Note: the PDK is modified. The flow below ran on IHP SG13G2 with a modified .lib file, in which the cells' delays, pin capacitances and power were randomly rescaled. The results are therefore not those of the original IHP SG13G2. The other PDK files (.lef, .gds, wire RC) are unchanged.

<file path="src/rtl/morse_seq_player.sv">
// Purpose : plays a latched sequence of up to MAX_SYM dot/dash symbols on a single buzzer pin.
// Latency : tone starts on the accept edge; done pulses N*TICK_CYCLES+1 clocks after accept.
// Backpres: start is taken only in IDLE; requests while busy are dropped, abort wins over start.
module morse_seq_player #(
    parameter int   TICK_CYCLES = 50000,
    parameter int   MAX_SYM     = 8,
    parameter int   DOT_MS      = 100,
    parameter int   DASH_MS     = 400,
    parameter int   GAP_MS      = 50,
    parameter int   MS_W        = 10,
    parameter logic OUT_ACTIVE  = 1'b0,
    localparam int  CW          = $clog2(MAX_SYM) + 1
) (
    input  logic               CLK,
    input  logic               RSTn,
    input  logic               start_sig,
    input  logic [CW-1:0]      sym_count,
    input  logic [MAX_SYM-1:0] sym_pattern,
    input  logic               abort_sig,
    output logic               busy_sig,
    output logic               done_sig,
    output logic               pin_out,
    output logic [CW-1:0]      sym_index
);

    // Prescaler is wide enough to hold TICK_CYCLES-1.
    localparam int PW = (TICK_CYCLES > 1) ? $clog2(TICK_CYCLES) : 1;

    localparam logic [PW-1:0]      PRE_LAST  = PW'(TICK_CYCLES - 1);
    localparam logic [MS_W-1:0]    DOT_LAST  = MS_W'(DOT_MS - 1);
    localparam logic [MS_W-1:0]    DASH_LAST = MS_W'(DASH_MS - 1);
    localparam logic [MS_W-1:0]    GAP_LAST  = MS_W'(GAP_MS - 1);
    localparam logic [CW-1:0]      MAX_C     = CW'(MAX_SYM);
    localparam logic [CW-1:0]      ONE_C     = CW'(1);
    localparam logic [MAX_SYM-1:0] BIT0      = MAX_SYM'(1);

    typedef enum logic [1:0] {
        S_IDLE,
        S_TONE,
        S_GAP,
        S_DONE
    } state_t;

    state_t             state_q, state_d;
    logic [PW-1:0]      pre_q,   pre_d;
    logic [MS_W-1:0]    ms_q,    ms_d;
    logic [MAX_SYM-1:0] pat_q,   pat_d;
    logic [CW-1:0]      cnt_q,   cnt_d;
    logic [CW-1:0]      idx_q,   idx_d;
    logic               pin_q,   pin_d;
    logic               busy_q,  busy_d;
    logic               done_q,  done_d;

    logic               tick;
    logic               cur_dash;
    logic [MS_W-1:0]    phase_last;
    logic               phase_end;
    logic [CW-1:0]      cnt_in;

    // Phase timing: which symbol kind is playing, and whether the current phase ends this cycle.
    always_comb begin
        cur_dash   = |(pat_q & (BIT0 << idx_q));
        tick       = (pre_q == PRE_LAST);
        phase_last = GAP_LAST;
        if (state_q == S_TONE) begin
            phase_last = cur_dash ? DASH_LAST : DOT_LAST;
        end
        phase_end  = tick && (ms_q == phase_last);
        cnt_in     = (sym_count > MAX_C) ? MAX_C : sym_count;
    end

    // Next-state and registered-output logic for the sequencer.
    always_comb begin
        state_d = state_q;
        pre_d   = pre_q;
        ms_d    = ms_q;
        pat_d   = pat_q;
        cnt_d   = cnt_q;
        idx_d   = idx_q;
        pin_d   = pin_q;
        busy_d  = busy_q;
        done_d  = 1'b0;

        if (abort_sig && (state_q != S_IDLE)) begin
            // Abort drops everything without a completion pulse; sym_index is left as-is.
            state_d = S_IDLE;
            pre_d   = '0;
            ms_d    = '0;
            pin_d   = ~OUT_ACTIVE;
            busy_d  = 1'b0;
        end else begin
            case (state_q)
                S_IDLE: begin
                    if (start_sig && !abort_sig) begin
                        pat_d  = sym_pattern;
                        cnt_d  = cnt_in;
                        idx_d  = '0;
                        busy_d = 1'b1;
                        pre_d  = '0;
                        ms_d   = '0;
                        if (cnt_in != '0) begin
                            state_d = S_TONE;
                            pin_d   = OUT_ACTIVE;
                        end else begin
                            state_d = S_DONE;
                        end
                    end
                end

                S_TONE: begin
                    if (phase_end) begin
                        state_d = S_GAP;
                        pin_d   = ~OUT_ACTIVE;
                        pre_d   = '0;
                        ms_d    = '0;
                    end else if (tick) begin
                        pre_d = '0;
                        ms_d  = ms_q + MS_W'(1);
                    end else begin
                        pre_d = pre_q + PW'(1);
                    end
                end

                S_GAP: begin
                    if (phase_end) begin
                        pre_d = '0;
                        ms_d  = '0;
                        if (idx_q == (cnt_q - ONE_C)) begin
                            state_d = S_DONE;
                        end else begin
                            state_d = S_TONE;
                            idx_d   = idx_q + ONE_C;
                            pin_d   = OUT_ACTIVE;
                        end
                    end else if (tick) begin
                        pre_d = '0;
                        ms_d  = ms_q + MS_W'(1);
                    end else begin
                        pre_d = pre_q + PW'(1);
                    end
                end

                S_DONE: begin
                    // The completion pulse and busy release land together on the exit edge.
                    state_d = S_IDLE;
                    busy_d  = 1'b0;
                    done_d  = 1'b1;
                end

                default: begin
                    state_d = S_IDLE;
                    pin_d   = ~OUT_ACTIVE;
                    busy_d  = 1'b0;
                end
            endcase
        end
    end

    // State and output registers with asynchronous reset.
    always_ff @(posedge CLK or negedge RSTn) begin
        if (!RSTn) begin
            state_q <= S_IDLE;
            pre_q   <= '0;
            ms_q    <= '0;
            pat_q   <= '0;
            cnt_q   <= '0;
            idx_q   <= '0;
            pin_q   <= ~OUT_ACTIVE;
            busy_q  <= 1'b0;
            done_q  <= 1'b0;
        end else begin
            state_q <= state_d;
            pre_q   <= pre_d;
            ms_q    <= ms_d;
            pat_q   <= pat_d;
            cnt_q   <= cnt_d;
            idx_q   <= idx_d;
            pin_q   <= pin_d;
            busy_q  <= busy_d;
            done_q  <= done_d;
        end
    end

    assign pin_out   = pin_q;
    assign busy_sig  = busy_q;
    assign done_sig  = done_q;
    assign sym_index = idx_q;

endmodule

</file>
<file path="config.mk">
export PLATFORM = ihp-sg13g2
export DESIGN_NAME = morse_seq_player
export DESIGN_NICKNAME = d
export VERILOG_FILES = /design/src/rtl/morse_seq_player.sv
export SDC_FILE = /design/constraint.sdc
export NUM_CORES = 1
export LEC_CHECK = 0
export BUFFER_PORTS_ARGS = -buffer_cell sg13g2_buf_1
export CORE_MARGIN = 20
export CORE_UTILIZATION = 40
export DETAILED_ROUTE_END_ITERATION = 12
export GPL_ROUTABILITY_DRIVEN = 0
export HOLD_SLACK_MARGIN = 0.03
export LIB_FILES = /design/modified/sg13g2_stdcell_typ_1p20V_25C.lib
export MAX_ROUTING_LAYER = Metal4
export PLACE_DENSITY = 0.58
export SLEW_MARGIN = 20
export SYNTH_ARGS = -nofsm -noshare
export SYNTH_HDL_FRONTEND = slang
export SYNTH_SLANG_ARGS = --single-unit
</file>
<file path="constraint.sdc">
create_clock -name CLK -period 3.9 [get_ports CLK]
set_input_delay 0.39 -clock CLK [delete_from_list [all_inputs] [get_ports CLK]]
set_output_delay 0.39 -clock CLK [all_outputs]
set_load 0.1 [all_outputs]
</file>
<file path="ihp-sg13g2_excerpts/config.mk">
# From ihp-sg13g2/config.mk (excerpt)
# The design's config.mk overrides what is set with ?=.
export DONT_USE_CELLS += \
sg13g2_lgcp_1 \
sg13g2_sighold \
sg13g2_slgcp_1 \
sg13g2_dfrbp_2
export MIN_ROUTING_LAYER    ?= Metal2
export MAX_ROUTING_LAYER    ?= Metal5
</file>
<file path="ihp-sg13g2_excerpts/tech.lef">
# From ihp-sg13g2/lef/sg13g2_tech.lef (excerpt)
LAYER Metal1
  TYPE ROUTING ;
  DIRECTION HORIZONTAL ;
  PITCH 0.42 ;
  WIDTH 0.16 ;
END Metal1
LAYER Metal2
  TYPE ROUTING ;
  DIRECTION VERTICAL ;
  PITCH 0.48 ;
  WIDTH 0.20 ;
END Metal2
LAYER Metal3
  TYPE ROUTING ;
  DIRECTION HORIZONTAL ;
  PITCH 0.42 ;
  WIDTH 0.20 ;
END Metal3
LAYER Metal4
  TYPE ROUTING ;
  DIRECTION VERTICAL ;
  PITCH 0.48 ;
  WIDTH 0.20 ;
END Metal4
LAYER Metal5
  TYPE ROUTING ;
  DIRECTION HORIZONTAL ;
  PITCH 0.42 ;
  WIDTH 0.20 ;
END Metal5
# From ihp-sg13g2/lef/sg13g2_stdcell.lef (excerpt)
SITE CoreSite
  CLASS CORE ;
  SIZE 0.48 BY 3.78 ;
END CoreSite
</file>
<file path="ihp-sg13g2_excerpts/setRC.tcl">
# From ihp-sg13g2/setRC.tcl (excerpt)
# Resistance in kohm and capacitance in pF, per um of wire. Final timing uses extracted values instead.
set_layer_rc -layer Metal2 -resistance 2.53519E-03 -capacitance 1.69121E-04
set_layer_rc -layer Metal3 -resistance 1.54329E-03 -capacitance 1.82832E-04
set_layer_rc -layer Metal4 -resistance 6.31424E-04 -capacitance 1.66454E-04
set_layer_rc -layer Metal5 -resistance 6.84051E-04 -capacitance 8.57431E-05
set_wire_rc -signal -resistance 2.07259E-03 -capacitance 1.73072E-04
set_wire_rc -clock -resistance 2.48603E-03 -capacitance 1.44812E-04
</file>
<file path="ihp-sg13g2_excerpts/modified/cells.lib">
/* modified .lib (not the original values) */
/* An excerpt, not the whole library; the values are the modified ones that the flow read. Cells:
   for some kinds of gate, the type with the most instances after synthesis of run 1. It also covers
   part of the worst setup path after synthesis of run 1. Delay tables are given for some arcs of
   that path, cut to the rows and columns near its slews and loads. Of an arc's conditions, only
   those that set its delay on the path are kept. The other tables are samples, cut to their first
   index points. Everything else is left out. */
/* /design/modified/sg13g2_stdcell_typ_1p20V_25C.lib (modified) */
library (sg13g2_stdcell_typ_1p20V_25C) {
  delay_model : table_lookup;
  capacitive_load_unit (1,pf);
  leakage_power_unit : "1pW";
  time_unit : "1ns";
  voltage_unit : "1V";
  nom_voltage : 1.2;
  power_lut_template (POWER_7x7ds1) {
    variable_1 : input_transition_time;
    variable_2 : total_output_net_capacitance;
  }
  lu_table_template (TIMING_DELAY_7x7ds1) {
    variable_1 : input_net_transition;
    variable_2 : total_output_net_capacitance;
  }
  power_lut_template (passive_POWER_7x1ds1) {
    variable_1 : input_transition_time;
  }
  cell (sg13g2_a21oi_1) {
    area : 9.072;
    cell_leakage_power : 112.187;
    pin (Y) {
      direction : "output";
      function : "!((A1*A2)+B1)";
    }
    pin (A1) {
      direction : "input";
      capacitance : 0.00280295;
    }
    pin (A2) {
      direction : "input";
      capacitance : 0.00283603;
    }
    pin (B1) {
      direction : "input";
      capacitance : 0.00267681;
    }
  }
  cell (sg13g2_a22oi_1) {
    area : 10.8486;
    pin (Y) {
      direction : "output";
      function : "!((A1*A2)+(B1*B2))";
      timing () {
        related_pin : "A2";
        timing_sense : negative_unate;
        timing_type : combinational;
        when : "(A1 * B1)";
        cell_fall (TIMING_DELAY_7x7ds1) {
          index_1 ("0.0186, 0.0966");
          index_2 ("0.001, 0.0234, 0.039");
          values ( \
            "0.0435441, 0.129017, 0.1868", \
            "0.070714, 0.162616, 0.220761" \
          );
        }
      }
    }
    pin (A1) {
      direction : "input";
      capacitance : 0.00288636;
    }
    pin (A2) {
      direction : "input";
      capacitance : 0.00287899;
    }
    pin (B1) {
      direction : "input";
      capacitance : 0.00282522;
    }
    pin (B2) {
      direction : "input";
      capacitance : 0.00280431;
    }
  }
  cell (sg13g2_and2_1) {
    area : 9.072;
    cell_leakage_power : 119.721;
    pin (X) {
      direction : "output";
      function : "(A*B)";
      timing () {
        related_pin : "A";
        timing_sense : positive_unate;
        timing_type : combinational;
        cell_rise (TIMING_DELAY_7x7ds1) {
          index_1 ("0.0186, 0.0966");
          index_2 ("0.001, 0.0234, 0.039");
          values ( \
            "0.0576788, 0.117521, 0.155543", \
            "0.0856839, 0.146373, 0.184329" \
          );
        }
      }
    }
    pin (A) {
      direction : "input";
      capacitance : 0.00203405;
    }
    pin (B) {
      direction : "input";
      capacitance : 0.0020289;
    }
  }
  cell (sg13g2_buf_1) {
    area : 7.2576;
    cell_leakage_power : 127.968;
    pin (X) {
      direction : "output";
      function : "A";
      timing () {
        related_pin : "A";
        timing_sense : positive_unate;
        timing_type : combinational;
        cell_rise (TIMING_DELAY_7x7ds1) {
          index_1 ("0.0186, 0.0966, 0.174");
          index_2 ("0.001, 0.0234, 0.039");
          values ( \
            "0.0362817, 0.08418, 0.11599", \
            "0.0605712, 0.108936, 0.140799", \
            "0.0757652, 0.124669, 0.15647" \
          );
        }
      }
    }
    pin (A) {
      direction : "input";
      capacitance : 0.00190125;
    }
  }
  cell (sg13g2_dfrbpq_1) {
    area : 48.9888;
    cell_leakage_power : 495.201;
    pin (Q) {
      direction : "output";
      function : "IQ";
      timing () {
        related_pin : "CLK";
        timing_sense : non_unate;
        timing_type : rising_edge;
        cell_rise (TIMING_DELAY_7x7ds1) {
          index_1 ("0.0186, 0.0966");
          index_2 ("0.0648, 0.108, 0.18");
          values ( \
            "0.377151, 0.511038, 0.734116", \
            "0.419604, 0.553579, 0.7768" \
          );
        }
      }
    }
    pin (CLK) {
      direction : "input";
      capacitance : 0.00238192;
      internal_power () {
        rise_power (passive_POWER_7x1ds1) {
          index_1 ("0.0186, 0.0966, 0.174");
          values ( \
            "0.00596527, 0.00575667, 0.00577093" \
          );
        }
      }
    }
    pin (D) {
      direction : "input";
      capacitance : 0.00122087;
    }
    pin (RESET_B) {
      direction : "input";
      capacitance : 0.00437453;
    }
    ff (IQ,IQN) {
      clear : "RESET_B'";
      clocked_on : "CLK";
      next_state : "D";
    }
  }
  cell (sg13g2_inv_1) {
    area : 5.4432;
    cell_leakage_power : 77.4939;
    pin (Y) {
      direction : "output";
      function : "!(A)";
      timing () {
        related_pin : "A";
        timing_sense : negative_unate;
        timing_type : combinational;
        cell_rise (TIMING_DELAY_7x7ds1) {
          index_1 ("0.0186, 0.0966, 0.174");
          index_2 ("0.001, 0.0234");
          values ( \
            "0.0180969, 0.0747093", \
            "0.0350534, 0.112094", \
            "0.0435242, 0.141706" \
          );
        }
      }
    }
    pin (A) {
      direction : "input";
      capacitance : 0.0031542;
    }
  }
  cell (sg13g2_mux2_1) {
    area : 18.144;
    cell_leakage_power : 177.364;
    pin (X) {
      direction : "output";
      function : "(!S*A0)+(S*A1)";
      timing () {
        related_pin : "S";
        timing_sense : negative_unate;
        timing_type : combinational;
        when : "(A0 * !A1)";
        cell_fall (TIMING_DELAY_7x7ds1) {
          index_1 ("0.0186, 0.0966, 0.174, 0.3294, 0.6408");
          index_2 ("0.001, 0.0234");
          values ( \
            "0.153854, 0.227199", \
            "0.190911, 0.264177", \
            "0.214525, 0.28766", \
            "0.248398, 0.321637", \
            "0.297943, 0.371208" \
          );
        }
      }
    }
    pin (A0) {
      direction : "input";
      capacitance : 0.00236347;
    }
    pin (A1) {
      direction : "input";
      capacitance : 0.00245192;
    }
    pin (S) {
      direction : "input";
      capacitance : 0.00429276;
    }
  }
  cell (sg13g2_nand3_1) {
    area : 9.072;
    cell_leakage_power : 61.0294;
    pin (Y) {
      direction : "output";
      function : "!(A*B*C)";
      timing () {
        related_pin : "A";
        timing_sense : negative_unate;
        timing_type : combinational;
        cell_rise (TIMING_DELAY_7x7ds1) {
          index_1 ("0.0186, 0.0966, 0.174");
          index_2 ("0.001, 0.0234, 0.039");
          values ( \
            "0.017933, 0.062571, 0.0928382", \
            "0.0345059, 0.0926576, 0.123898", \
            "0.0427297, 0.116566, 0.151406" \
          );
        }
      }
    }
    pin (A) {
      direction : "input";
      capacitance : 0.00302376;
    }
    pin (B) {
      direction : "input";
      capacitance : 0.00315996;
    }
    pin (C) {
      direction : "input";
      capacitance : 0.00312813;
    }
  }
  cell (sg13g2_nor2_1) {
    area : 7.2576;
    cell_leakage_power : 81.265;
    pin (Y) {
      direction : "output";
      function : "!(A+B)";
      internal_power () {
        related_pin : "B";
        rise_power (POWER_7x7ds1) {
          index_1 ("0.0186, 0.0966");
          index_2 ("0.001, 0.0234");
          values ( \
            "0.00130969, 0.00155465", \
            "0.00126078, 0.00140614" \
          );
        }
      }
    }
    pin (A) {
      direction : "input";
      capacitance : 0.0022501;
    }
    pin (B) {
      direction : "input";
      capacitance : 0.0021601;
    }
  }
  cell (sg13g2_nor4_2) {
    area : 21.7728;
    pin (Y) {
      direction : "output";
      function : "!(A+B+C+D)";
      timing () {
        related_pin : "C";
        timing_sense : negative_unate;
        timing_type : combinational;
        cell_rise (TIMING_DELAY_7x7ds1) {
          index_1 ("0.0966, 0.174");
          index_2 ("0.001, 0.0468");
          values ( \
            "0.128985, 0.439744", \
            "0.14681, 0.466947" \
          );
        }
      }
    }
    pin (A) {
      direction : "input";
      capacitance : 0.00426157;
    }
    pin (B) {
      direction : "input";
      capacitance : 0.0042307;
    }
    pin (C) {
      direction : "input";
      capacitance : 0.00419732;
    }
    pin (D) {
      direction : "input";
      capacitance : 0.00409514;
    }
  }
  cell (sg13g2_o21ai_1) {
    area : 9.072;
    cell_leakage_power : 167.165;
    pin (Y) {
      direction : "output";
      function : "!((A1+A2)*B1)";
      timing () {
        related_pin : "A1";
        timing_sense : negative_unate;
        timing_type : combinational;
        cell_rise (TIMING_DELAY_7x7ds1) {
          index_1 ("0.0186, 0.0966");
          index_2 ("0.001, 0.0234, 0.039");
          values ( \
            "0.05481, 0.183374, 0.271407", \
            "0.0781856, 0.209946, 0.298211" \
          );
        }
      }
      internal_power () {
        related_pin : "B1";
        rise_power (POWER_7x7ds1) {
          index_1 ("0.0186, 0.0966, 0.174");
          index_2 ("0.001, 0.0234, 0.039");
          values ( \
            "0.000914854, 0.00119228, 0.00118816", \
            "0.000832005, 0.00106478, 0.00108583", \
            "0.000912103, 0.000986637, 0.0010603" \
          );
        }
      }
    }
    pin (A1) {
      direction : "input";
      capacitance : 0.00259609;
    }
    pin (A2) {
      direction : "input";
      capacitance : 0.00257226;
    }
    pin (B1) {
      direction : "input";
      capacitance : 0.00247142;
    }
  }
  cell (sg13g2_or4_1) {
    area : 14.5152;
    cell_leakage_power : 148.931;
    pin (X) {
      direction : "output";
      function : "(A+B+C+D)";
      timing () {
        related_pin : "B";
        timing_sense : positive_unate;
        timing_type : combinational;
        cell_rise (TIMING_DELAY_7x7ds1) {
          index_1 ("0.0966, 0.174, 0.3294");
          index_2 ("0.001, 0.0234");
          values ( \
            "0.12218, 0.199722", \
            "0.1542, 0.233087", \
            "0.200787, 0.28263" \
          );
        }
      }
    }
    pin (A) {
      direction : "input";
      capacitance : 0.002769;
    }
    pin (B) {
      direction : "input";
      capacitance : 0.00267195;
    }
    pin (C) {
      direction : "input";
      capacitance : 0.0026369;
    }
    pin (D) {
      direction : "input";
      capacitance : 0.00254905;
    }
  }
  cell (sg13g2_xnor2_1) {
    area : 14.5152;
    cell_leakage_power : 214.244;
    pin (Y) {
      direction : "output";
      function : "!(A^B)";
      timing () {
        related_pin : "A";
        timing_sense : non_unate;
        timing_type : combinational;
        cell_rise (TIMING_DELAY_7x7ds1) {
          index_1 ("0.0186, 0.0966");
          index_2 ("0.001, 0.0234, 0.039");
          values ( \
            "0.0522203, 0.178958, 0.265293", \
            "0.0786603, 0.20984, 0.296524" \
          );
        }
      }
    }
    pin (A) {
      direction : "input";
      capacitance : 0.0059591;
    }
    pin (B) {
      direction : "input";
      capacitance : 0.00539361;
    }
  }
}
</file>
(results with the modified .lib)
* Use of the excerpt's cells after synthesis of run 1
** Cells by type
- dfrbpq_1 :: number 47, area of all instances 2302.5 µm²
- nor2_1 :: number 40, area of all instances 290.3 µm²
- o21ai_1 :: number 33, area of all instances 299.4 µm²
- a21oi_1 :: number 23, area of all instances 208.7 µm²
- nand3_1 :: number 21, area of all instances 190.5 µm²
- inv_1 :: number 16, area of all instances 87.1 µm²
- mux2_1 :: number 15, area of all instances 272.2 µm²
- buf_1 :: number 13, area of all instances 94.3 µm²
- xnor2_1 :: number 6, area of all instances 87.1 µm²
- a22oi_1 :: number 6, area of all instances 65.1 µm²
- and2_1 :: number 6, area of all instances 54.4 µm²
- or4_1 :: number 5, area of all instances 72.6 µm²
- nor4_2 :: number 1, area of all instances 21.8 µm²
- types not in the excerpt (17) :: number 100, area of all instances 1068.7 µm²
- all cells :: number 332, area of all instances 5114.6 µm²

* Worst setup path after synthesis of run 1, arc by arc
Ideal clock, no wire load.
** Start of the path
- Path kind :: reg-to-reg
- Launch clock arrival :: 0.0000 ns
** Arc by arc
- dfrbpq_1 :: pins CLK to Q, transitions rise to rise, input slew 0.0000 ns, fanout 7, output load 0.1216 pF, arc delay 0.5430 ns, arrival at the output 0.5430 ns
- mux2_1 :: pins S to X, transitions rise to fall, input slew 0.5566 ns, fanout 1, output load 0.0021 pF, arc delay 0.2881 ns, arrival at the output 0.8311 ns
- nor3_1 :: pins C to Y, transitions fall to rise, input slew 0.0418 ns, fanout 3, output load 0.0071 pF, arc delay 0.1319 ns, arrival at the output 0.9630 ns
- or4_1 :: pins B to X, transitions rise to rise, input slew 0.1456 ns, fanout 3, output load 0.0082 pF, arc delay 0.1678 ns, arrival at the output 1.1308 ns
- a22oi_1 :: pins A2 to Y, transitions rise to fall, input slew 0.0548 ns, fanout 4, output load 0.0118 pF, arc delay 0.0987 ns, arrival at the output 1.2295 ns
- nor4_2 :: pins C to Y, transitions fall to rise, input slew 0.1014 ns, fanout 1, output load 0.0043 pF, arc delay 0.1528 ns, arrival at the output 1.3823 ns
- mux2_1 :: pins S to X, transitions rise to fall, input slew 0.1192 ns, fanout 1, output load 0.0012 pF, arc delay 0.1986 ns, arrival at the output 1.5808 ns
** At the end point
- Data arrival time :: 1.5808 ns
- Data required time :: 3.7624 ns
- Slack :: 2.1815 ns

(results with the modified .lib)
==> results of run 1 <==
## metrics by stage
stage	area (sq um)	setup slack (ns)	utilization	std cells	hold slack [ns]
after floorplan	5110	2.18	-	332	0.284
final	5450	2.24	0.440	371	0.316
after global placement	5310	2.25	0.429	361	0.308
after global routing	5450	2.13	0.440	371	0.338
after CTS	5450	2.23	0.440	371	0.319
after detailed placement	5310	2.25	0.429	361	0.309
## cells in the mapped netlist
cell	count	share of area
dfrbpq_1	47	0.45
nor2_1	40	0.057
o21ai_1	33	0.059
a21oi_1	23	0.041
nand2_1	21	0.030
nand3_1	21	0.037
inv_1	16	0.017
mux2_1	15	0.053
buf_1	13	0.018
nand4_1	12	0.026
nor3_1	10	0.018
nand2b_1	8	0.014
a21o_1	7	0.017
a22oi_1	6	0.013
and2_1	6	0.011
nand3b_1	6	0.015
nor2b_1	6	0.011
nor4_1	6	0.013
xnor2_1	6	0.017
and4_1	5	0.014
or4_1	5	0.014
and3_1	4	0.0099
or2_1	4	0.0071
xor2_1	3	0.0085
a221oi_1	2	0.0057
buf_2	2	0.0035
nor2b_2	2	0.0050
buf_8	1	0.0046
mux4_1	1	0.0074
nor4_2	1	0.0043
## cell type report
class,count,share of cell area
Multi-Input combinational cell,253,0.476
Inverter,16,0.0160
Timing Repair Buffer,45,0.0600
Clock buffer,10,0.0257
Sequential cell,47,0.423
## worst min-delay path: cells and delay by family, from the launching register on
family / cells / cell delay [ns]
AO/OA/AOI/OAI: 1 / 0.04
flip-flops: 1 / 0.21
AND/OR/NAND/NOR: 1 / 0.03
## layer usage
metal / vias to the layer above / wire (microns) / global-route usage
Metal2: 1112 / 4900 / 0.136
Metal3: 30 / 4280 / 0.0893
Metal1: 1296 / - / -
Metal5: - / 0 / -
Metal4: 0 / 97 / 0
## worst paths after layout
| path | depth (start not counted) | to | slack [ns] |
|---|---|---|---|
| min reg2reg | 2 | pre_q[10] | 0.32 |
| max in group asynchronous | 4 | pat_q[2] | 2.95 |
| min in group asynchronous | 1 | pre_q[2] | 0.43 |
| max | 6 | sym_index[1] | 2.24 |
| max reg2reg | 6 | sym_index[1] | 2.24 |
| min | 2 | pre_q[10] | 0.32 |
## flip-flops by register name (all words and copies together), names as in the netlist
register and flops:
ms_q 10, sym_index 4, pin_out 1, done_sig 1, pat_q 8, cnt_q 4, pre_q 16, state_q 2
busy_sig 1
## kinds of logic after synthesis
| kind of cell | share of synthesized area |
|---|---|
| buf+inv | 0.0436 |
| xor+xnor | 0.0255 |
| flops | 0.450 |
| simple gates | 0.285 |
| mux | 0.0607 |
| compound gates | 0.135 |
## power groups by stage
stage / registers (uW) / clock network, uW / logic, uW
floorplan: 440 / 0 / 136
CTS: 437 / 165 / 193
detailed placement: 440 / 0 / 192
finish: 436 / 157 / 192
global route: 444 / 182 / 216
global placement: 439 / 0 / 190
==> summary.txt, run 1 <==
Outcome
  • Status: finished clean

Setup path
  • Number of buffers and inverters on the critical path: 0
  • Kind of critical path: flop to flop
  • Crit path max-delay cell type: dfrbpq_1
  • Critical Path AT: about 1.7 ns
  • CP most frequent cell: mux2_1
  • Worst-path fanout max: 8
  • Startpoint Class: flop
  • Critical Path Sink Type: flop
  • Worst path max stage delay: ~0.3 ns
  • Worst path top cell family by delay: simple AND/OR/NAND/NOR gates
  • Crit. Startpoint: sym_index[0]
  • Worst Path Required: roughly 3.9 ns
  • Worst r2r src: sym_index[0]
  • CP Cell Sequence: mux2_1 -> nor3_1 -> or4_1 -> a22oi_1 -> nor4_2 -> mux2_1

Clocking
  • Max Root-Sink Buffers: 2
  • Hold buffers post-CTS: 0
  • Clock Pin Slew Worst Setup and Hold Paths: approximately 0.03 ns
  • Setup bufs post-CTS: 0
  • CTS Sinks: 47
  • Clock Latency Late Sink: between 0.15 and 0.2 ns
  • CTS HTree Levels: 3
  • CTS root buf: buf_4
  • # resized after CTS: 0
  • Num CTS Buffers: 9
  • TritonCTS clock tree: done

Floorplanning
  • I/O pins: 23
  • Starting Density: 0.414
  • Die area: 23,400 sq um
  • Width of the die: ~150 microns
  • Core area: ~12,000 sq um
  • # rows: 29
  • Tap cells: 0
  • Die height: roughly 150 microns

Detailed routing
  • Vias: between 2k and 2.5k
  • Via density: between 6 and 7
  • Iter 0 DRT Violations: 100
  • Remaining antenna violation count after routing: 0
  • Avg WL per Cell: ~25 microns
  • Detailed Route WL: just over 9000 microns
  • DR DRC count: 0
  • DR pass1 iterations: 4

Final layout
  • # fillers: 788
  • Highest-count cells in the layout ignoring fill and taps: 47 x dfrbpq_1, 45 x buf_1, 40 x nor2_1, 33 x o21ai_1, 23 x a21oi_1
  • Share of layout cells above drive strength 1: 0.0350
  • ANT cells: 0
  • Multi-input gate area: about 2600 sq um
  • Area Overhead vs Synth: 6.46%
  • Commonest non-fill, non-tap cell in the layout: dfrbpq_1
  • Nets: approximately 390
  • Sequential Area: about 2300 sq um

STA
  • Final setup vio count: 0
  • Max-slew headroom: 0.805
  • Max Fclk: 602 MHz
  • Setup Skew: 0.00371 ns
  • Final TNS setup: 0 ns
  • Period utilization: 0.426
  • Max Slew Vio Count: 0
  • Fin crit period: roughly 1.7 ns
  • Actual slew at the worst max-slew pin: 0.489 ns
  • Pins over their fanout limit: 0
  • Final hold vios: 0
  • Unrepaired setup endpoints after global routing: false

Synth
  • YS warnings: 1
  • Synth cell types: 30
  • Sequential area share after synthesis: 0.450
  • Post-synthesis cell count: about 330
  • Post-synth net total: around 350
  • Mapped cell area: just over 5000 sq um
  • Mean Syn Cell Area: 15.4 sq um
  • Yosys reg bits: 47

Place
  • Buffers on Ports: 22
  • HPWL Detailed: 7190 microns

Hold path
  • HP Class: flop to flop
  • Worst Hold Launch: pre_q[10]

Pwr
  • Share of power burned in the clock network: 0.200
  • Peak VDD IR: between 1.5 and 2 mV
  • Combinational share of power: 0.244
  • Sequential cell fraction of total power: 0.556
  • PwrDens: roughly 140 nW/um^2
  • Sw Share: 0.328
  • Switching pwr: between 200 and 300 uW
  • Leakage: around 0.47 uW
  • Int Power: roughly 530 uW
  • Total power: between 700 and 800 uW

Global route
  • All-layer global routing usage: 0.0766
  • Overflow after GRT: 0
  • Vias in the first global route: between 2k and 2.5k
  • Initial antenna violation count: 0
  • Largest net degree at the start of global routing: 9
  • First-pass GRT wire length: roughly 15,000 microns

Flow run
  • Max Cap Violations: 0
Note: power is estimated with default switching activity, not from simulation.
==> inputs of run 2 (changes only) <==
Clock period 3.9 ns to 1.7 ns, I/O delays scaled along.
(results with the modified .lib)
==> run 2 against run 1 <==
Against the previous run:
- sequential share of layout area is 0.48 points lower
- maximum frequency is 9.5% higher
- die area stayed put
- sequential power is 130% higher
- register-to-register slack worse by 2.1 ns
- non-clock buffer count is 3 higher
- critical endpoint unchanged
==> summary.txt, run 2 (synthesis gave the netlist of run 1 again) <==
Clocking
  • CTS root buf: buf_4
  • Clock Latency Late Sink: 0.16 ns
  • # resized after CTS: 0
  • Hold buffers post-CTS: 0
  • Num CTS Buffers: 9
  • Setup bufs post-CTS: 0
  • Clock Pin Slew Worst Setup and Hold Paths: approximately 0.04 ns
  • CTS HTree Levels: 3
  • TritonCTS clock tree: done
  • Max Root-Sink Buffers: 2
  • CTS Sinks: 47

STA
  • Unrepaired setup endpoints after global routing: false
  • Final hold vios: 0
  • Final setup vio count: 0
  • Max Slew Vio Count: 0
  • Fin crit period: between 1.5 and 2 ns
  • Final TNS setup: 0 ns
  • Setup Skew: 0.00460 ns
  • Max-slew headroom: 0.867
  • Hold WS: 0.151 ns
  • Actual slew at the worst max-slew pin: 0.334 ns
  • Max Fclk: between 600 and 700 MHz
  • Pins over their fanout limit: 0
  • Period utilization: 0.892

Setup path
  • FF-to-FF path depth: 6
  • Crit path max-delay cell type: dfrbpq_1
  • Worst-path fanout max: 8
  • Critical Path Sink Type: flop
  • FF-to-FF setup slack: 0.18 ns
  • Crit. Startpoint: state_q[1]
  • Critical Path End: sym_index[1]
  • Worst path max stage delay: about 0.30 ns
  • Critical Path AT: 1.54 ns
  • Worst r2r src: state_q[1]
  • Startpoint Class: flop
  • Reg2reg end: sym_index[1]
  • Kind of critical path: flop to flop
  • CP Cell Sequence: nor2b_2 -> or4_1 -> a221oi_1 -> a22oi_1 -> nor4_2 -> mux2_1
  • Worst Path Required: approximately 1.7 ns

Pwr
  • Peak VDD IR: 2.58 mV
  • PwrDens: approximately 340 nW/um^2
  • Combinational share of power: 0.243
  • Switching pwr: roughly 620 uW
  • Sequential cell fraction of total power: 0.538
  • Share of power burned in the clock network: 0.219
  • Int Power: approximately 1200 uW
  • Sw Share: 0.333
  • Leakage: approximately 0.47 uW

Floorplanning
  • Width of the die: ~150 microns
  • Core area: between 10,000 and 15,000 sq um
  • Die height: ~150 microns
  • Tap cells: 0
  • I/O pins: 23
  • Die area: ~23,000 sq um
  • # rows: 29
  • Starting Density: 0.414

Flow run
  • Max Cap Violations: 0

Place
  • Area after DPL: around 5300 sq um
  • HPWL Detailed: around 6900 microns
  • Buffers on Ports: 22
  • Placed cells: roughly 360

Detailed routing
  • Metal2 WL: ~4700 microns
  • WL Metal3: 4450 microns
  • Via density: 6.46
  • Remaining antenna violation count after routing: 0
  • Detailed Route WL: around 9200 microns
  • Iter 0 DRT Violations: roughly 90
  • Avg WL per Cell: approximately 24 microns
  • DR DRC count: 0
  • Metal4 wire length: between 90 and 100 microns
  • Vias: 2,456
  • DR pass1 iterations: 4

Global route
  • Initial antenna violation count: 0
  • Largest net degree at the start of global routing: 9
  • All-layer global routing usage: 0.0777
  • First-pass GRT wire length: approximately 15,000 microns
  • Overflow after GRT: 0
  • Vias in the first global route: 2,634

Final layout
  • Nets: between 300 and 400
  • Max reg flops: 16
  • Post-route cell area: between 5000 and 6000 sq um
  • Post-route insts no fill: between 300 and 400
  • Highest-count cells in the layout ignoring fill and taps: 54 x buf_1, 46 x dfrbpq_1, 40 x nor2_1, 33 x o21ai_1, 23 x a21oi_1
  • Top reg by flops: pre_q
  • Top flop regs: pre_q: 16 flops, ms_q: 10 flops, pat_q: 8 flops
  • ANT cells: 0
  • Area Overhead vs Synth: 7.77%
  • Share of layout cells above drive strength 1: 0.0368
  • Commonest non-fill, non-tap cell in the layout: buf_1

Hold path
  • HP Class: primary input to flop
  • Worst Hold Depth: 3

Outcome
  • Status: finished clean
run 2: changes by cell type in the layout (fill, tap and decap cells not counted), sizes merged:
| cell | previous run | this run |
|---|---|---|
| buf | 55 | 64 |
run 2: area by class of cell:
type / instances / area, sq um
fillers: 772 / 6850
multi-input cells: 253 / 2590
flip-flops and latches: 47 / 2300
repair buffers: 48 / 348
clock buffers: 16 / 183
inverters: 16 / 87.1
run 2: per-layer routing:
metal / vias to the layer above / GRT usage / share of wire
Metal1: 1307 / - / -
Metal2: 1124 / 0.128 / 0.51
Metal3: 25 / 0.0985 / 0.48
Metal4: 0 / 0 / 0.0099
Metal5: - / - / 0
run 2: worst max-delay path, delay by kind of cell, from the launching register on:
| family | cells | cell delay (ns) |
|---|---|---|
| and+or+nand+nor | 3 | 0.50 |
| DFF | 1 | 0.30 |
| muxes | 1 | 0.22 |
| AOI/OAI and AO/OA | 2 | 0.36 |
run 2: power by group through the flow:
stage | Clock, uW | Sequential (uW) | Combinational, uW
after floorplan | 0 | 1010 | 312
after global placement | 0 | 1010 | 449
after detailed placement | 0 | 1010 | 450
after CTS | 421 | 998 | 454
after global routing | 466 | 1010 | 507
final | 406 | 998 | 451
run 2: worst min path at each step:
stage	startpoint	to	slack [ns]
final	sym_count[2]	cnt_q[2]	0.15
after CTS	sym_count[0]	cnt_q[0]	0.14
after global placement	pre_q[10]	pre_q[10]	0.31
after global routing	sym_count[1]	cnt_q[1]	0.15
after floorplan	sym_count[0]	cnt_q[0]	0.26
after detailed placement	cnt_q[0]	cnt_q[0]	0.31
run 2: per-stage QoR:
step                setup slack, ns  total power, uW  utilization
detailed placement            0.231             1460        0.431
finish                        0.183             1850        0.446
floorplan                    0.0490             1320            -
CTS                           0.218             1870        0.446
global route                  0.110             1990        0.446
global placement              0.254             1450        0.431
==> inputs of run 3 (changes only) <==
Settings changed: ABC_AREA set to 1.
Clock period 1.7 ns to 1.65 ns, I/O delays scaled along.
(results with the modified .lib)
==> run 3 against run 2 <==
Against the previous run:
- non-clock buffer count is 13 lower
- highest routed layer unchanged
- clock power is 9.4% lower
- critical path type unchanged
- register-to-register slack better by 0.24 ns
- worst hold slack worse by 0.0081 ns
- critical endpoint is now ms_q[9]
- routed wire length is 6.1% lower
- cell area is 4.8% lower
- die area is 3.0% lower
==> summary.txt, run 3 <==
Detailed routing
  • Detailed Route WL: approximately 8600 microns
  • Remaining antenna violation count after routing: 0
  • Iter 0 DRT Violations: 96
  • Avg WL per Cell: roughly 22 microns
  • DR DRC count: 0
  • Vias: approximately 2.3k
  • DR pass1 iterations: 4
  • Via density: about 5.9

Pwr
  • Peak VDD IR: between 10 and 15 mV
  • Total power: approximately 2500 uW
  • Leakage: 0.446 uW
  • PwrDens: around 470 nW/um^2

Synth
  • XOR/XNOR Fraction of Synth Area: 0.0385
  • Mux contribution to synthesized area: 0.0296
  • Post-synthesis cell count: 353
  • Post-synth top area cell: dfrbpq_1
  • Synth cell types: 25
  • Mean Syn Cell Area: between 10 and 15 sq um
  • Synth area leaders: dfrbpq_1 47%, nand2_1 12%, nand3_1 7.2%
  • Post-synth net total: approximately 370
  • Compound-gate portion of the synthesized area: 0.0766
  • Top cell type's share of synthesized area: 0.469
  • Post-synth top cells: 82 x nand2_1, 62 x inv_1, 47 x dfrbpq_1, 39 x nand3_1, 30 x o21ai_1
  • Simple-gate share of the synthesized area: 0.300
  • Primary FF master, synth: dfrbpq_1
  • Most common cell in the netlist: nand2_1
  • YS warnings: 1
  • Yosys reg bits: 47
  • Mapped cell area: around 4900 sq um
  • Sequential area share after synthesis: 0.469
  • Largest family of logic cells by synthesized area: simple AND/OR/NAND/NOR gates

Floorplanning
  • # rows: 28
  • Starting Density: 0.420
  • Core area: between 10,000 and 15,000 sq um
  • Tap cells: 0
  • Die height: 151 microns
  • I/O pins: 23
  • Die area: 22,700 sq um
  • Width of the die: 151 microns

STA
  • Fin crit period: 1.22 ns
  • Final setup vio count: 0
  • Final TNS setup: 0 ns
  • Actual slew at the worst max-slew pin: between 0.3 and 0.4 ns
  • Pins over their fanout limit: 0
  • Max Slew Vio Count: 0
  • Max Fclk: 819 MHz
  • Max-slew headroom: 0.873
  • Final hold vios: 0
  • Period utilization: 0.740
  • Setup Skew: about 0.0056 ns
  • Unrepaired setup endpoints after global routing: false

Hold path
  • HP Class: primary input to flop
  • Worst Hold Depth: 3

Final layout
  • ANT cells: 0
  • Max reg flops: 16
  • Nets: slightly above 400
  • Commonest non-fill, non-tap cell in the layout: nand2_1
  • Highest-count cells in the layout ignoring fill and taps: 82 x nand2_1, 62 x inv_1, 47 x dfrbpq_1, 39 x nand3_1, 35 x buf_1
  • Final Util: 0.449
  • Top flop regs: pre_q: 16 flops, ms_q: 10 flops, pat_q: 8 flops
  • Share of layout cells above drive strength 1: 0.0638
  • Area Overhead vs Synth: 6.92%
  • Top reg by flops: pre_q

Outcome
  • Status: finished clean

Setup path
  • Worst path top cell family by delay: simple AND/OR/NAND/NOR gates
  • Critical Path Sink Type: flop
  • Startpoint Class: flop
  • Number of buffers and inverters on the critical path: 0
  • Critical Path AT: ~1.3 ns
  • Kind of critical path: flop to flop
  • FF-to-FF path depth: 9
  • Worst-path fanout max: 5
  • FF-to-FF setup slack: about 0.43 ns
  • Number of stages on the worst setup path: 9
  • Worst path max stage delay: 0.26 ns
  • Crit path max-delay cell type: dfrbpq_1
  • CP most frequent cell: nand2_1
  • Worst Path Required: between 1.5 and 2 ns
  • CP Cell Sequence: nand2_1 -> nor3_2 -> nand2_1 -> nor2_2 -> nand2_1 -> nor3_1 -> o21ai_1 -> nand2_1 -> nand2_1

Clocking
  • CTS Sinks: 47
  • Max Root-Sink Buffers: 2
  • CTS HTree Levels: 3
  • TritonCTS clock tree: done
  • Num CTS Buffers: 9
  • Hold buffers post-CTS: 0
  • CTS root buf: buf_4
  • Clock Latency Late Sink: around 0.15 ns
  • # resized after CTS: 0
  • Clock Pin Slew Worst Setup and Hold Paths: approximately 0.030 ns
  • Setup bufs post-CTS: 0

Global route
  • All-layer global routing usage: 0.0776
  • First-pass GRT wire length: 14,300 microns
  • Overflow after GRT: 0
  • Largest net degree at the start of global routing: 9
  • Initial antenna violation count: 0
  • Vias in the first global route: between 2k and 2.5k

Place
  • HPWL Detailed: roughly 6800 microns
  • Buffers on Ports: 22

Flow run
  • Max Cap Violations: 0
run 3: cell types whose count changed in the layout (fill, tap and decap cells not counted), sizes merged, moves of 6 or more:
cell	before	now
inv	16	66
a21oi	23	7
mux2	15	8
and2	6	0
nor2	40	15
a22oi	6	0
buf	64	45
nand3	21	39
nor2b	8	0
nand2	21	85
run 3: metrics by stage:
stage,instance area (sq um),setup WS (ns),instances,hold WS (ns)
global placement,5110,0.402,382,0.280
finish,5250,0.428,392,0.143
floorplan,4910,0.342,353,0.236
CTS,5250,0.407,392,0.131
global route,5250,0.281,392,0.135
detailed placement,5110,0.417,382,0.287
run 3: layout make-up:
cell class / count / area (sq um)
Fill cell: 715 / 6440
Sequential cell: 47 / 2300
Multi-Input combinational cell: 234 / 2180
Inverter: 66 / 367
Timing Repair Buffer: 35 / 254
Clock buffer: 10 / 140
run 3: logic make-up (layout without fill, tap and decap cells):
group | count (synthesis) | count (layout)
flops | 47 | 47
compound gates | 40 | 40
mux | 8 | 8
buf+inv | 72 | 111
simple gates | 173 | 173
xor+xnor | 13 | 13
run 3: tightest hold or removal path, cell delays in order:
cell,delay (ns)
buf_1,0.04
nand2_1,0.02
o21ai_1,0.03
run 3: worst paths after layout:
check,end,start
worst max register to register,ms_q[9],ms_q[1]
max in group asynchronous,pat_q[7],RSTn
worst min register to register,ms_q[9],ms_q[9]
worst min-delay path,cnt_q[0],sym_count[0]
worst max-delay path,ms_q[9],ms_q[1]
min in group asynchronous,pre_q[11],RSTn
run 3: power by group:
| part | internal [uW] | switching, uW |
|---|---|---|
| Combinational | 277 | 686 |
| Sequential | 1030 | 118 |
| Clock | 142 | 225 |
run 3: layer usage:
| metal | GRT usage | wire [microns] |
|---|---|---|
| Metal4 | 0 | 103 |
| Metal5 | - | 0 |
| Metal2 | 0.137 | 4520 |
| Metal3 | 0.0917 | 4010 |
